==> src/rtl/matvec_ctrl_part1.sv <==
// Load/compute/present sequencer for the 3x3 matrix-vector datapath.
// Optional MATVEC_KEEP_W_EN: keep_w reuses the stored W for the next frame.
module matvec_ctrl_part1 #(
  parameter int N    = 3,
  parameter int AX_W = $clog2(N),
  parameter int AW_W = $clog2(N*N)
) (
  input  logic            clk,
  input  logic            rst,
  input  logic            in_valid,
  output logic            in_ready,
  input  logic            out_ready,
`ifdef MATVEC_KEEP_W_EN
  input  logic            keep_w,
`endif
  output logic            out_valid,
  output logic [AX_W-1:0] out_row,
  output logic [AX_W-1:0] addr_x,
  output logic            wr_en_x,
  output logic [AW_W-1:0] addr_w,
  output logic            wr_en_w,
  output logic            clear_acc,
  output logic            en_acc,
  output logic            frame_done,
  output logic            busy
);

  typedef enum logic [2:0] {
    LOAD_W, LOAD_X, CLR, MAC, HOLD
  } state_t;

  localparam logic [AW_W-1:0] WLAST = AW_W'(N*N-1);
  localparam logic [AX_W-1:0] LAST  = AX_W'(N-1);
  localparam logic [AW_W-1:0] NW    = AW_W'(N);

  state_t state, state_nx;

  logic [AW_W-1:0] wcnt;
  logic [AX_W-1:0] xcnt;
  logic [AX_W-1:0] k;
  logic [AX_W-1:0] row;
  logic [AW_W-1:0] mac_addr;
  logic            acc_w;
  logic            acc_x;
  logic            hs;
  logic            last_row;
  logic            reuse_w;

`ifdef MATVEC_KEEP_W_EN
  assign reuse_w = keep_w;
`else
  assign reuse_w = 1'b0;
`endif

  assign acc_w    = rst && (state == LOAD_W) && in_valid;
  assign acc_x    = rst && (state == LOAD_X) && in_valid;
  assign hs       = rst && (state == HOLD) && out_ready;
  assign last_row = (row == LAST);
  assign mac_addr = AW_W'(row) * NW + AW_W'(k);

  always_ff @(posedge clk or negedge rst) begin
    if (!rst) state <= LOAD_W;
    else      state <= state_nx;
  end

  always_comb begin
    state_nx = state;
    unique case (state)
      LOAD_W: if (acc_w && wcnt == WLAST) state_nx = LOAD_X;
      LOAD_X: if (acc_x && xcnt == LAST)  state_nx = CLR;
      CLR:    state_nx = MAC;
      MAC:    if (k == LAST) state_nx = HOLD;
      HOLD: begin
        if (out_ready) begin
          if (!last_row)    state_nx = CLR;
          else if (reuse_w) state_nx = LOAD_X;
          else              state_nx = LOAD_W;
        end
      end
      default: state_nx = LOAD_W;
    endcase
  end

  // k parks at N-1 through HOLD so the read addresses stay put
  always_ff @(posedge clk or negedge rst) begin
    if (!rst) begin
      wcnt <= '0;
      xcnt <= '0;
      k    <= '0;
      row  <= '0;
    end else begin
      if (acc_w)
        wcnt <= (wcnt == WLAST) ? '0 : wcnt + AW_W'(1);
      if (acc_x) begin
        xcnt <= (xcnt == LAST) ? '0 : xcnt + AX_W'(1);
        if (xcnt == LAST) begin
          row <= '0;
          k   <= '0;
        end
      end
      if (state == MAC && k != LAST)
        k <= k + AX_W'(1);
      if (hs) begin
        k   <= '0;
        row <= last_row ? '0 : row + AX_W'(1);
      end
    end
  end

  always_comb begin
    in_ready   = 1'b0;
    out_valid  = 1'b0;
    out_row    = '0;
    addr_x     = '0;
    wr_en_x    = 1'b0;
    addr_w     = '0;
    wr_en_w    = 1'b0;
    clear_acc  = 1'b0;
    en_acc     = 1'b0;
    frame_done = 1'b0;
    busy       = 1'b0;
    if (rst) begin
      unique case (state)
        LOAD_W: begin
          in_ready = 1'b1;
          addr_w   = wcnt;
          wr_en_w  = in_valid;
        end
        LOAD_X: begin
          in_ready = 1'b1;
          addr_x   = xcnt;
          wr_en_x  = in_valid;
        end
        CLR: begin
          clear_acc = 1'b1;
          busy      = 1'b1;
          addr_x    = k;
          addr_w    = mac_addr;
        end
        MAC: begin
          en_acc = 1'b1;
          busy   = 1'b1;
          addr_x = k;
          addr_w = mac_addr;
        end
        HOLD: begin
          out_valid  = 1'b1;
          out_row    = row;
          busy       = 1'b1;
          addr_x     = k;
          addr_w     = mac_addr;
          frame_done = out_ready && last_row;
        end
        default: ;
      endcase
    end
  end

endmodule

==> config.mk <==
export PLATFORM = ihp-sg13g2
export DESIGN_NAME = matvec_ctrl_part1
export DESIGN_NICKNAME = d
export VERILOG_FILES = /design/src/rtl/matvec_ctrl_part1.sv
export SDC_FILE = /design/constraint.sdc
export NUM_CORES = 1
export LEC_CHECK = 0
export ABC_CLOCK_PERIOD_IN_PS = 2210
export BUFFER_PORTS_ARGS = -buffer_cell sg13g2_buf_2
export CAP_MARGIN = 10
export CORE_MARGIN = 20
export CORE_UTILIZATION = 40
export CTS_CLUSTER_DIAMETER = 60
export DETAILED_ROUTE_END_ITERATION = 10
export PLACE_DENSITY_LB_ADDON = 0.08
export SLEW_MARGIN = 20
export SYNTH_ARGS = -nofsm -noshare
export SYNTH_HDL_FRONTEND = slang
export SYNTH_SLANG_ARGS = --single-unit
==> constraint.sdc <==
create_clock -name clk -period 2.21 [get_ports clk]
set_clock_uncertainty 0.2 [all_clocks]
set_input_delay 0.1105 -clock clk [delete_from_list [all_inputs] [get_ports clk]]
set_output_delay 0.1105 -clock clk [all_outputs]
set_load 0.02 [all_outputs]
# After elaboration in Yosys (flattened, before gate mapping)
# Index checks and enable logic that the tools add are counted.
# W data, S select, Z words.
totals:
  reg_bits: 13
  out_inout_bits: 16
  wordCells: 80
classes:
  addsub: 5
  multipliers: 1
  n_eq_ne: 13
  muxes: 36
  n_reduce_logical: 20
ops:
  columns: ["cell", "n"]
  rows:
  - ["$mux W2", 11]
  - ["$mux W1", 16]
  - ["$pmux W3 S5", 1]
  - ["$mux W3", 4]
  - ["$logic_and A1 B1 Y1", 10]
  - ["$mux W4", 2]
  - ["$pmux W4 S2", 1]
  - ["$add A2 B1 Y2 const B", 3]
  - ["$eq A2 B2 Y1 const B", 3]
  - ["$eq A3 B2 Y1 const B", 2]
  - ["$ne A2 B2 Y1 const B", 3]
  - ["$reduce_bool A3 Y1", 2]
  - ["$add A4 B1 Y4 const B", 1]
  - ["$add A4 B2 Y4", 1]
  - ["$eq A4 B4 Y1 const B", 1]
  - ["$mul A2 B2 Y4 const B", 1]
  - ["$ne A2 B1 Y1 const B", 2]
  - ["$pmux W2 S2", 1]
  - ["$reduce_and A2 Y1", 2]
  - ["$reduce_and A4 Y1", 1]
  - ["$reduce_bool A2 Y1", 2]
  - ["$eq A3 B1 Y1 const B", 1]
  - ["$eq A3 B3 Y1 const B", 1]
  - ["$logic_not A3 Y1", 1]
  - ["other kinds (2)", 2]

# Depth between registers and ports, before layout
# Gate-level depths: netlist (run 1).
depth:
  word_depth: 6
  mapped_depth: 5
  depth_no_buf: 4

# Worst setup path before layout (run 1)
# No wires, ideal clock.
synth_path:
  kind: "reg-to-reg"
  from: "register state[2]"
  to: "register wcnt[3]"
  arrival_ns: 0.976
  required_time_ns: 1.891
  slack_ns: 0.915
  path_stages_with_launch: 6
  path_buffers: 1
  synth_period_minus_slack_ns: 1.295
  cell_sequence: "dfrbpq_1 buf_16 nand2b_2 nor4_2 mux2_1 nand3_1"
synth_via:
  elab_chain_cells: 3
synth_lines:
  columns: ["element", "line_no", "rtl"]
  rows:
  - ["start: declaration", "36", "state_t state, state_nx;"]
  - ["start signal: assignment", "63", "else state <= state_nx;"]
  - ["$logic_not A3 Y1", "55", "assign acc_w = rst && (state == LOAD_W) && in_valid;"]
  - ["$logic_and A1 B1 Y1 (2 in a row)", "55", null]
  - ["end signal: assignment", "93", "wcnt <= (wcnt == WLAST) ? '0 : wcnt + AW_W'(1);"]
  - ["end: declaration", "38", "logic [AW_W-1:0] wcnt;"]
# Every way passes these cells.
# A chain may end at the register's enable or synchronous reset.

# Final worst setup path (run 1)
layout_path:
  from: "input rst"
  to: "output addr_w[0]"
layout_via:
  elab_chain_cells: 1
layout_lines:
  columns: ["element", "line_no", "rtl"]
  rows:
  - ["start: declaration", "9", "input logic rst,"]
  - ["$mux W4", "122", "if (rst) begin"]
  - ["end: declaration", "20", "output logic [AW_W-1:0] addr_w,"]
# Every way passes these cells.

==> results.md, run 1 <==
- Outcome: completed
- Final-report hold violation count: 0
- CTS tree: done
- Total I/O pin count: 20
- Distinct cell type count of the synthesized netlist: 28
- Tap cell count: 0
- Dpl cells: roughly 140
- RSZ-0062 raised after global routing: no
- Number of global-route vias before repair: 813
- Post-Route WL: 3270 um
- Via density per instance: slightly below 6
- Placer congestion estimate: between 0.5 and 0.6
- Sinks on Clock Net: 13
- Worst setup path start: rst
- Post-DRT Antenna Nets: 0
- Number of violations reported at the end of detailed-routing iteration 0: 19
- Post-synthesis sequential area ratio: a little under two fifths
- Critical Path Sink Type: output port
- CTS H-Tree Depth: 1
- Syn_nets: between 100 and 150
- Leakage: between 100 and 150 nW
- # resized after CTS: 0
- Total half-perimeter wirelength after legalization and detailed placement: roughly 2700 um
- Critical path fanouts, max: 8
- Path type of the worst min-delay path: in -> reg
- Critical path data required time: around 1.9 ns
- Total Die Area: roughly 11000 um^2
- Leading cell types by total area after synthesis: dfrbpq_1 38%, mux2_1 6.4%, o21ai_1 5.9%
- Final standard cell utilization of the core: 48.4%
- R2R cell count: 5
- Endpoint of the worst register-to-register path: row[0]$_DFFE_PN0P_
- Start of the worst register-to-register path: state[0]$_DFFE_PN0P_
- Post-route total power: between 0.9 and 1 mW
- Via count of the routed design: between 800 and 900
- Flip-flop and latch count after synthesis: 13
- Worst-case headroom to the max-slew limit: between 80% and 90%
- Final worst hold slack: approximately 0.041 ns
- Layout overhead on the synthesized area: 11.6%
- Max-cap violations: 0
- Max-fanout violation count: 0
- Final setup violation count: 0
- Slew Viols, Final: 0
- Critical path start-end classification: in -> out
- Core area: around 3900 um^2
- Period Utilization, post-route: 68.8%
- Actual slew at the worst max-slew pin: a little over 0.3 ns
- Maximum count of clock buffers along a single path: 2
- Worst vdd rail ir drop: 4.16 mV
- Gate count of the mapped netlist: 116
- Power per standard cell area: 508 nW/um^2
- Non-filler instance count after layout: 142
- Die height: 105 um
- Leading area contributor after synthesis: dfrbpq_1
- Total clock buffers created by CTS: 3
- Number of antenna violations at the first check in global routing: 0
- Global Route Usage Sum: between 4 and 5%
- Setup slack of the worst register-to-register path: roughly 0.88 ns
- Placement row count: 16
- Total number of yosys warnings: 1
- DRC: 0
- Residual overflow from global routing: 0
- CTS clk-pin slew, worst paths: around 0.08 ns
- Number of nets at the end of the flow: between 100 and 150
- Clock tree root driver cell: buf_2
- Netlist area before placement: around 1700 um^2
- Maximum number of pins on one net before global-route repair: 9
- Clock network latency to the later pin of the worst-skew pair: 0.18 ns
- Nature of the critical path startpoint: input port
- Crit path DAT: 1.21 ns
- Share of post-route cells with drive strength above 1: roughly 18%
- Horizontal die dimension: about 110 um
- Starting density of the core: between 40 and 50%
- Mapped Avg Cell Area: between 10 and 15 um^2
- Global-route wire length before repair: approximately 5000 um
- Total iterations of the first detailed-routing run: 4
- Shortest clock period the worst path allows after layout: approximately 1.5 ns
- Final total negative setup slack: 0 ns
- Wire per inst: between 20 and 25 um
- Ant. Diodes: 0
- Fraction of synthesized cell area taken by the top area cell type: ~38%
- Maximum operating frequency: about 660 MHz
- Count of input and output buffers: 19
- Worst setup path endpoint: addr_w[0]
registers in the layout, indices dropped and copies added, names as in the netlist:
name,count
xcnt,2
row,2
state,3
k,2
wcnt,4
cell type report:
| cell class | instances | area (um^2) |
|---|---|---|
| multi-input cells | 89 | 925 |
| clock buffers | 3 | 27.2 |
| fillers | 248 | 2020 |
| inverters | 7 | 38.1 |
| clock inverters | 1 | 5.44 |
| repair buffers | 29 | 263 |
| flip-flops and latches | 13 | 637 |
kinds of logic (layout without fill, tap and decap cells):
family	Yosys count	after routing	synth area share, %
simple gates	56	56	30.2
compound gates	21	21	12.4
mux	7	7	7.59
xor+xnor	5	5	4.27
flops	13	13	37.5
buf+inv	14	40	8.01
synth_stat cells:
| cell type | count |
|---|---|
| nand3_1 | 4 |
| or3_1 | 1 |
| nand2_1 | 11 |
| mux2_2 | 1 |
| o21ai_1 | 11 |
| and2_1 | 6 |
| inv_1 | 7 |
| nor3_1 | 4 |
| nand4_1 | 4 |
| nor2_1 | 10 |
| nor3_2 | 1 |
| xnor2_1 | 4 |
| nand2b_2 | 1 |
| a221oi_1 | 1 |
| dfrbpq_1 | 13 |
| nor2b_1 | 7 |
| buf_4 | 1 |
| buf_2 | 1 |
| a22oi_1 | 4 |
| buf_1 | 4 |
| a21o_1 | 2 |
| nor4_2 | 1 |
| and3_1 | 2 |
| xor2_1 | 1 |
| mux2_1 | 6 |
| buf_16 | 1 |
| a21oi_1 | 3 |
| nand2b_1 | 4 |
worst max-delay path, cell delays in order:
cell and delay (ns):
dlygate4sd3_1 0.34, buf_2 0.12, buf_1 0.19, o21ai_1 0.18, o21ai_1 0.14, buf_2 0.12
what timing repair did:
item / in CTS / in global routing
setup buffers: 0 / 0
hold buffers: 2 / 0
endpoints found under the hold margin: 2 / 0
cell usage in the layout, fill, tap and decap left out, types with 4 or more instances in the layout:
cell type	instances
buf_2	22
dfrbpq_1	13
o21ai_1	11
nand2_1	11
nor2_1	10
inv_1	8
buf_1	8
nor2b_1	7
and2_1	6
mux2_1	6
a22oi_1	4
nand2b_1	4
nor3_1	4
xnor2_1	4
nand4_1	4
nand3_1	4
worst min path at each step:
stage / start / endpoint / slack (ns) / cells after the start
after global routing: in_valid / xcnt[1]$_DFFE_PN0P_ / 0.06 / 4
after floorplan: rst / k[0]$_DFFE_PN0P_ / 0.008 / 0
final: in_valid / state[0]$_DFFE_PN0P_ / 0.04 / 5
after CTS: in_valid / state[0]$_DFFE_PN0P_ / 0.05 / 5
after detailed placement: wcnt[2]$_DFFE_PN0P_ / wcnt[2]$_DFFE_PN0P_ / 0.11 / 1
after global placement: wcnt[2]$_DFFE_PN0P_ / wcnt[2]$_DFFE_PN0P_ / 0.11 / 1
layer usage:
| layer | routed length, um | vias to the layer above | track usage, % |
|---|---|---|---|
| Metal1 | - | 460 | - |
| Metal2 | 1770 | 379 | 10.7 |
| Metal3 | 1480 | 8 | 6.51 |
| Metal4 | 28 | 0 | 0 |
| Metal5 | 0 | - | 0 |
stage by stage:
stage	area [um^2]	setup slack [ns]
2_1_floorplan	1700	0.915
5_1_grt	1900	0.559
6_report	1900	0.688
3_5_place_dp	1830	0.924
4_1_cts	1900	0.671
3_3_place_gp	1830	0.953
where the power goes:
group          internal (mW)  total [mW]  switching (mW)
Sequential             0.430       0.493          0.0635
Combinational          0.179       0.389           0.210
Clock                 0.0288      0.0805          0.0516
Total                  0.637       0.962           0.325
No activity file was read; power rests on OpenSTA's default activity.
==> run 2: changes to the inputs <==
Settings changed: ABC_CLOCK_PERIOD_IN_PS 2210 to 1500.
Clock period 2.21 ns to 1.5 ns, I/O delays scaled along.
==> run 2 against run 1 <==
Effect of this change:
- sequential share of layout area down 0.75 points
- flip-flop and latch count unchanged
- worst setup slack worse by 0.57 ns
- non-clock buffer count up 3
- sequential power up 52%
- combinational power up 47%
- via count up 0.83%
- die area unchanged
- first-iteration DRC count rose to 3.0 times the previous value
- global-route usage up 0.35 points
- clock-buffer cell count unchanged
- largest power group unchanged
==> results.md, run 2 (synthesis gave the netlist of run 1 again) <==
- Actual slew at the worst max-slew pin: around 0.26 ns
- Placement Setup Slack: between 0.2 and 0.3 ns
- Buffers inserted during post-CTS setup optimization: 0
- Period Utilization, post-route: between 90% and 100%
- Total I/O pin count: 20
- Starting density of the core: 43.3%
- Nature of the critical path startpoint: register
- Total clock buffers created by CTS: 3
- Critical path fanouts, max: 7
- Layout overhead on the synthesized area: 14.5%
- Maximum count of clock buffers along a single path: 2
- Critical path start-end classification: reg -> out
- Die height: approximately 110 um
- Combined buffer and inverter count along the critical path: 2
- Placement row count: 16
- Max-cap violations: 0
- Post-DRT Antenna Nets: 0
- Family with the most delay on the worst path: flip-flops
- Dpl cells: 138
- Clock tree root driver cell: buf_2
- Placer congestion estimate: 0.522
- Chain of cells forming the critical path: buf_1 -> nand2b_1 -> a21oi_1 -> mux2_1 -> o21ai_1 -> buf_2
- RSZ-0062 raised after global routing: no
- Global-route wire length before repair: 5430 um
- Setup WS post-layout: 0.116 ns
- Final worst hold slack: 0.139 ns
- Max stage delay cell, worst path: dfrbpq_1
- Via count of the routed design: 854
- Total Die Area: about 11000 um^2
- Number of antenna violations at the first check in global routing: 0
- Non-filler instance count after layout: between 100 and 150
- Path type of the worst min-delay path: reg -> reg
- Via density per instance: roughly 5.9
- Number of violations reported at the end of detailed-routing iteration 0: 57
- Worst vdd rail ir drop: around 3.3 mV
- Wire per inst: about 23 um
- Critical path data required time: roughly 1.2 ns
- Core area: 3920 um^2
- Register name with the most flops: wcnt
- Most common cell after layout, fill and taps aside: buf_2
- Maximum operating frequency: 723 MHz
- Global Route Usage Sum: between 4 and 5%
- Sinks on Clock Net: 13
- CTS clk-pin slew, worst paths: around 0.08 ns
- Total iterations of the first detailed-routing run: 4
- Registers with the most flip-flops: wcnt: 4 flops, state: 3 flops
- Worst-case headroom to the max-slew limit: 89.6%
- Horizontal die dimension: around 110 um
- Final setup violation count: 0
- Most used cells in the layout excluding fill and tap cells: 23 x buf_2, 12 x dfrbpq_1, 11 x o21ai_1, 11 x nand2_1
- DRC: 0
- Total half-perimeter wirelength after legalization and detailed placement: roughly 2600 um
- Critical Path Sink Type: output port
- Max-fanout violation count: 0
- Clock network latency to the later pin of the worst-skew pair: about 0.18 ns
- Design Area, Final: roughly 1900 um^2
- Residual overflow from global routing: 0
- Maximum number of pins on one net before global-route repair: 9
- Number of global-route vias before repair: 908
- Final total negative setup slack: 0 ns
- Shortest clock period the worst path allows after layout: around 1.4 ns
- Post-place instance area: about 1800 um^2
- Count of input and output buffers: 19
- Slew Viols, Final: 0
- Number of nets at the end of the flow: 150
- Final-report hold violation count: 0
- CTS H-Tree Depth: 1
- Crit path DAT: between 1 and 1.5 ns
- Biggest cell delay along the critical path: 0.29 ns
- Largest register FFs: 4
- Power per standard cell area: 737 nW/um^2
- CTS tree: done
- Ant. Diodes: 0
- Tap cell count: 0
- Share of post-route cells with drive strength above 1: a little over a fifth
- Outcome: completed
- Leakage: ~130 nW
- Post-Route WL: between 3000 and 4000 um
## run 2: cell type report
| class | count | area, um^2 |
|---|---|---|
| fill | 232 | 1970 |
| sequential | 13 | 639 |
| multi-input combinational | 89 | 940 |
| clock inverter | 1 | 5.44 |
| inverter | 7 | 38.1 |
| clock buffer | 3 | 27.2 |
| timing repair buffer | 32 | 296 |
## run 2: worst register-to-register path, stage delays in order (launching register included)
cell and delay [ns]:
dfrbpq_1 0.24, buf_1 0.15, nor4_2 0.28, mux2_1 0.22, nand3_1 0.04
## run 2: timing repair
action,in CTS,in global routing
setup endpoints to repair,0,6
resized for setup,0,5
hold buffers,3,0
endpoints found under the hold margin,4,0
## run 2: path summary, 6_finish.rpt
| check | startpoint | endpoint | slack, ns | cells past startpoint |
|---|---|---|---|---|
| max | k[1]$_DFFE_PN0P_ | addr_w[2] | 0.12 | 6 |
| min | wcnt[2]$_DFFE_PN0P_ | wcnt[2]$_DFFE_PN0P_ | 0.14 | 1 |
| max reg2reg | state[1]$_DFFE_PN0P_ | wcnt[3]$_DFFE_PN0P_ | 0.25 | 4 |
| min reg2reg | wcnt[2]$_DFFE_PN0P_ | wcnt[2]$_DFFE_PN0P_ | 0.14 | 1 |
| max in group asynchronous | rst | wcnt[1]$_DFFE_PN0P_ | 0.42 | 4 |
| min in group asynchronous | rst | state[1]$_DFFE_PN0P_ | 0.26 | 2 |
## run 2: where the power goes
group          total [mW]  internal [mW]  switching [mW]
clock network       0.115         0.0423          0.0731
registers           0.748          0.636           0.112
logic               0.571          0.274           0.297
total                1.43          0.952           0.482
## run 2: layer usage
| layer | global-route usage (%) | up-vias | part of all wire [%] | wire length (um) |
|---|---|---|---|---|
| Metal1 | - | 465 | - | - |
| Metal2 | 11.9 | 383 | 54 | 1750 |
| Metal3 | 6.81 | 6 | 46 | 1500 |
| Metal4 | 0 | 0 | 0.55 | 18 |
| Metal5 | 0 | - | 0 | 0 |
## run 2: through the flow
stage	utilization (%)	power, mW
4_1_cts	49.2	1.43
6_report	49.6	1.43
3_5_place_dp	47.1	1.31
2_1_floorplan	-	1.16
3_3_place_gp	47.1	1.30
5_1_grt	49.6	1.54
==> run 3: changes to the inputs <==
Settings changed: ABC_CLOCK_PERIOD_IN_PS 1500 to 1700.
Clock period 1.5 ns to 1.7 ns, I/O delays scaled along.
==> run 3 against run 2 <==
Effect of this change:
- sequential power fell by 13%
- die area did not move
- critical path depth rose by 1
- final cell count down 1.4%
- worst hold slack lost 0.12 ns
- largest cell class unchanged
==> results.md, run 3 (synthesis gave the netlist of run 1 again) <==
- Max-fanout violation count: 0
- R2R cell count: 4
- Total half-perimeter wirelength after legalization and detailed placement: 2620 um
- Placement row count: 16
- Path type of the worst min-delay path: in -> reg
- Core area: ~4000 um^2
- CTS clk-pin slew, worst paths: roughly 0.080 ns
- Post-route total power: approximately 1.2 mW
- Residual overflow from global routing: 0
- Global Route Usage Sum: 4.31%
- Starting density of the core: between 40 and 50%
- Sinks on Clock Net: 13
- Critical Path Sink Type: output port
- RSZ-0062 raised after global routing: no
- Critical path data required time: around 1.4 ns
- Number of global-route vias before repair: between 800 and 900
- Total I/O pin count: 20
- Count of input and output buffers: 19
- Wire per inst: 22.7 um
- Placer congestion estimate: slightly above 0.5
- Maximum count of clock buffers along a single path: 2
- Final-report hold violation count: 0
- Number of violations reported at the end of detailed-routing iteration 0: 16
- Clock tree root driver cell: buf_2
- Leakage: 131 nW
- Shortest clock period the worst path allows after layout: around 1.5 ns
- Period Utilization, post-route: 88.2%
- Post-DRT Antenna Nets: 0
- CTS tree: done
- # resized after CTS: 0
- Total Die Area: about 11000 um^2
- Worst-case headroom to the max-slew limit: between 80% and 90%
- Maximum number of pins on one net before global-route repair: 9
- Actual slew at the worst max-slew pin: about 0.28 ns
- Most used cells in the layout excluding fill and tap cells: 22 x buf_2, 13 x dfrbpq_1, 11 x o21ai_1, 11 x nand2_1, 10 x nor2_1
- Slew Viols, Final: 0
- Global-route wire length before repair: around 5300 um
- DRC: 0
- Highest Signal Layer: Metal4
- Largest register FFs: 4
- Final total negative setup slack: 0 ns
- Combinational Power Share: 39.7%
- Sequential group share of total power: 52.0%
- Number of cells on the worst hold path: 5
- Register name with the most flops: wcnt
- Critical path fanouts, max: 8
- Horizontal die dimension: around 110 um
- Nature of the critical path startpoint: input port
- Fill cell total of the finished layout: around 250
- Number of nets at the end of the flow: about 150
- Maximum operating frequency: approximately 670 MHz
- Registers with the most flip-flops: wcnt: 4 flops, state: 3 flops
- Most common cell after layout, fill and taps aside: buf_2
- Portion of total power attributed to the clock network: slightly above 8%
- Dpl cells: 137
- Number of antenna violations at the first check in global routing: 0
- Via density per instance: 6.01
- Worst vdd rail ir drop: approximately 2.9 mV
- Total clock buffers created by CTS: 3
- Net switching component of the power: roughly 0.42 mW
- Crit path DAT: between 1 and 1.5 ns
- Die height: between 100 and 150 um
- Non-filler instance count after layout: between 100 and 150
- Total iterations of the first detailed-routing run: 4
- Max-cap violations: 0
- Tap cell count: 0
- Final worst hold slack: about 0.019 ns
- Ant. Diodes: 0
- Power per standard cell area: 655 nW/um^2
- DRT Metal2 WL: 1720 um
- Metal3 Routed Length: between 1000 and 1500 um
- Post-Route WL: 3250 um
- Final setup violation count: 0
- Switching Share: approximately a third
- Share of post-route cells with drive strength above 1: 18.2%
- CTS H-Tree Depth: 1
- Critical path start-end classification: in -> out
- Routed length on Metal4: 33 um
- Clock network latency to the later pin of the worst-skew pair: 0.17 ns
- Internal cell power: 0.829 mW
- Via count of the routed design: 860
- Outcome: completed
- Layout overhead on the synthesized area: 12.1%
[run 3: worst paths after layout]
check / from / to / slack, ns
min in group asynchronous: rst / wcnt[1]$_DFFE_PN0P_ / 0.30
max in group asynchronous: rst / k[1]$_DFFE_PN0P_ / 0.61
worst min register to register: wcnt[2]$_DFFE_PN0P_ / wcnt[2]$_DFFE_PN0P_ / 0.13
worst min-delay path: in_valid / state[0]$_DFFE_PN0P_ / 0.02
worst max-delay path: rst / addr_w[3] / 0.20
worst max register to register: state[2]$_DFFE_PN0P_ / row[1]$_DFFE_PN0P_ / 0.45
[run 3: critical path, stage by stage]
cell and delay [ns]:
dlygate4sd3_1 0.34, buf_2 0.13, nand2b_2 0.12, nor3_1 0.24
nand2_1 0.12, o21ai_1 0.05, buf_2 0.12
[run 3: power by group through the flow]
stage	Sequential [mW]	Combinational (mW)	Clock, mW
5_1_grt	0.663	0.547	0.114
2_1_floorplan	0.609	0.419	0
6_report	0.648	0.495	0.104
4_1_cts	0.650	0.501	0.105
3_3_place_gp	0.657	0.488	0
3_5_place_dp	0.659	0.495	0
[run 3: final cells by class]
type	instances	area, um^2	share of cell area (%)
sequential	13	637	33.5
multi-input combinational	89	925	48.6
inverter	7	38.1	2.00
clock buffer	3	27.2	1.43
timing repair buffer	30	270	14.2
clock inverter	1	5.44	0.286
[run 3: timing repair]
action                    4_1_cts  5_1_grt
hold buffers                    2        0
setup buffers                   0        0
hold endpoints to repair        3        0
[run 3: routing by layer]
| metal | track usage [%] | up-vias |
|---|---|---|
| Metal1 | - | 459 |
| Metal5 | 0 | - |
| Metal4 | 0 | 0 |
| Metal2 | 10.9 | 395 |
| Metal3 | 6.84 | 6 |
[run 3: through the flow]
step	instance area (um^2)	worst slack [ns]	utilization (%)
2_1_floorplan	1700	0.405	-
3_3_place_gp	1840	0.474	46.9
3_5_place_dp	1840	0.450	46.9
4_1_cts	1900	0.183	48.6
5_1_grt	1900	0.0505	48.6
6_report	1900	0.201	48.6
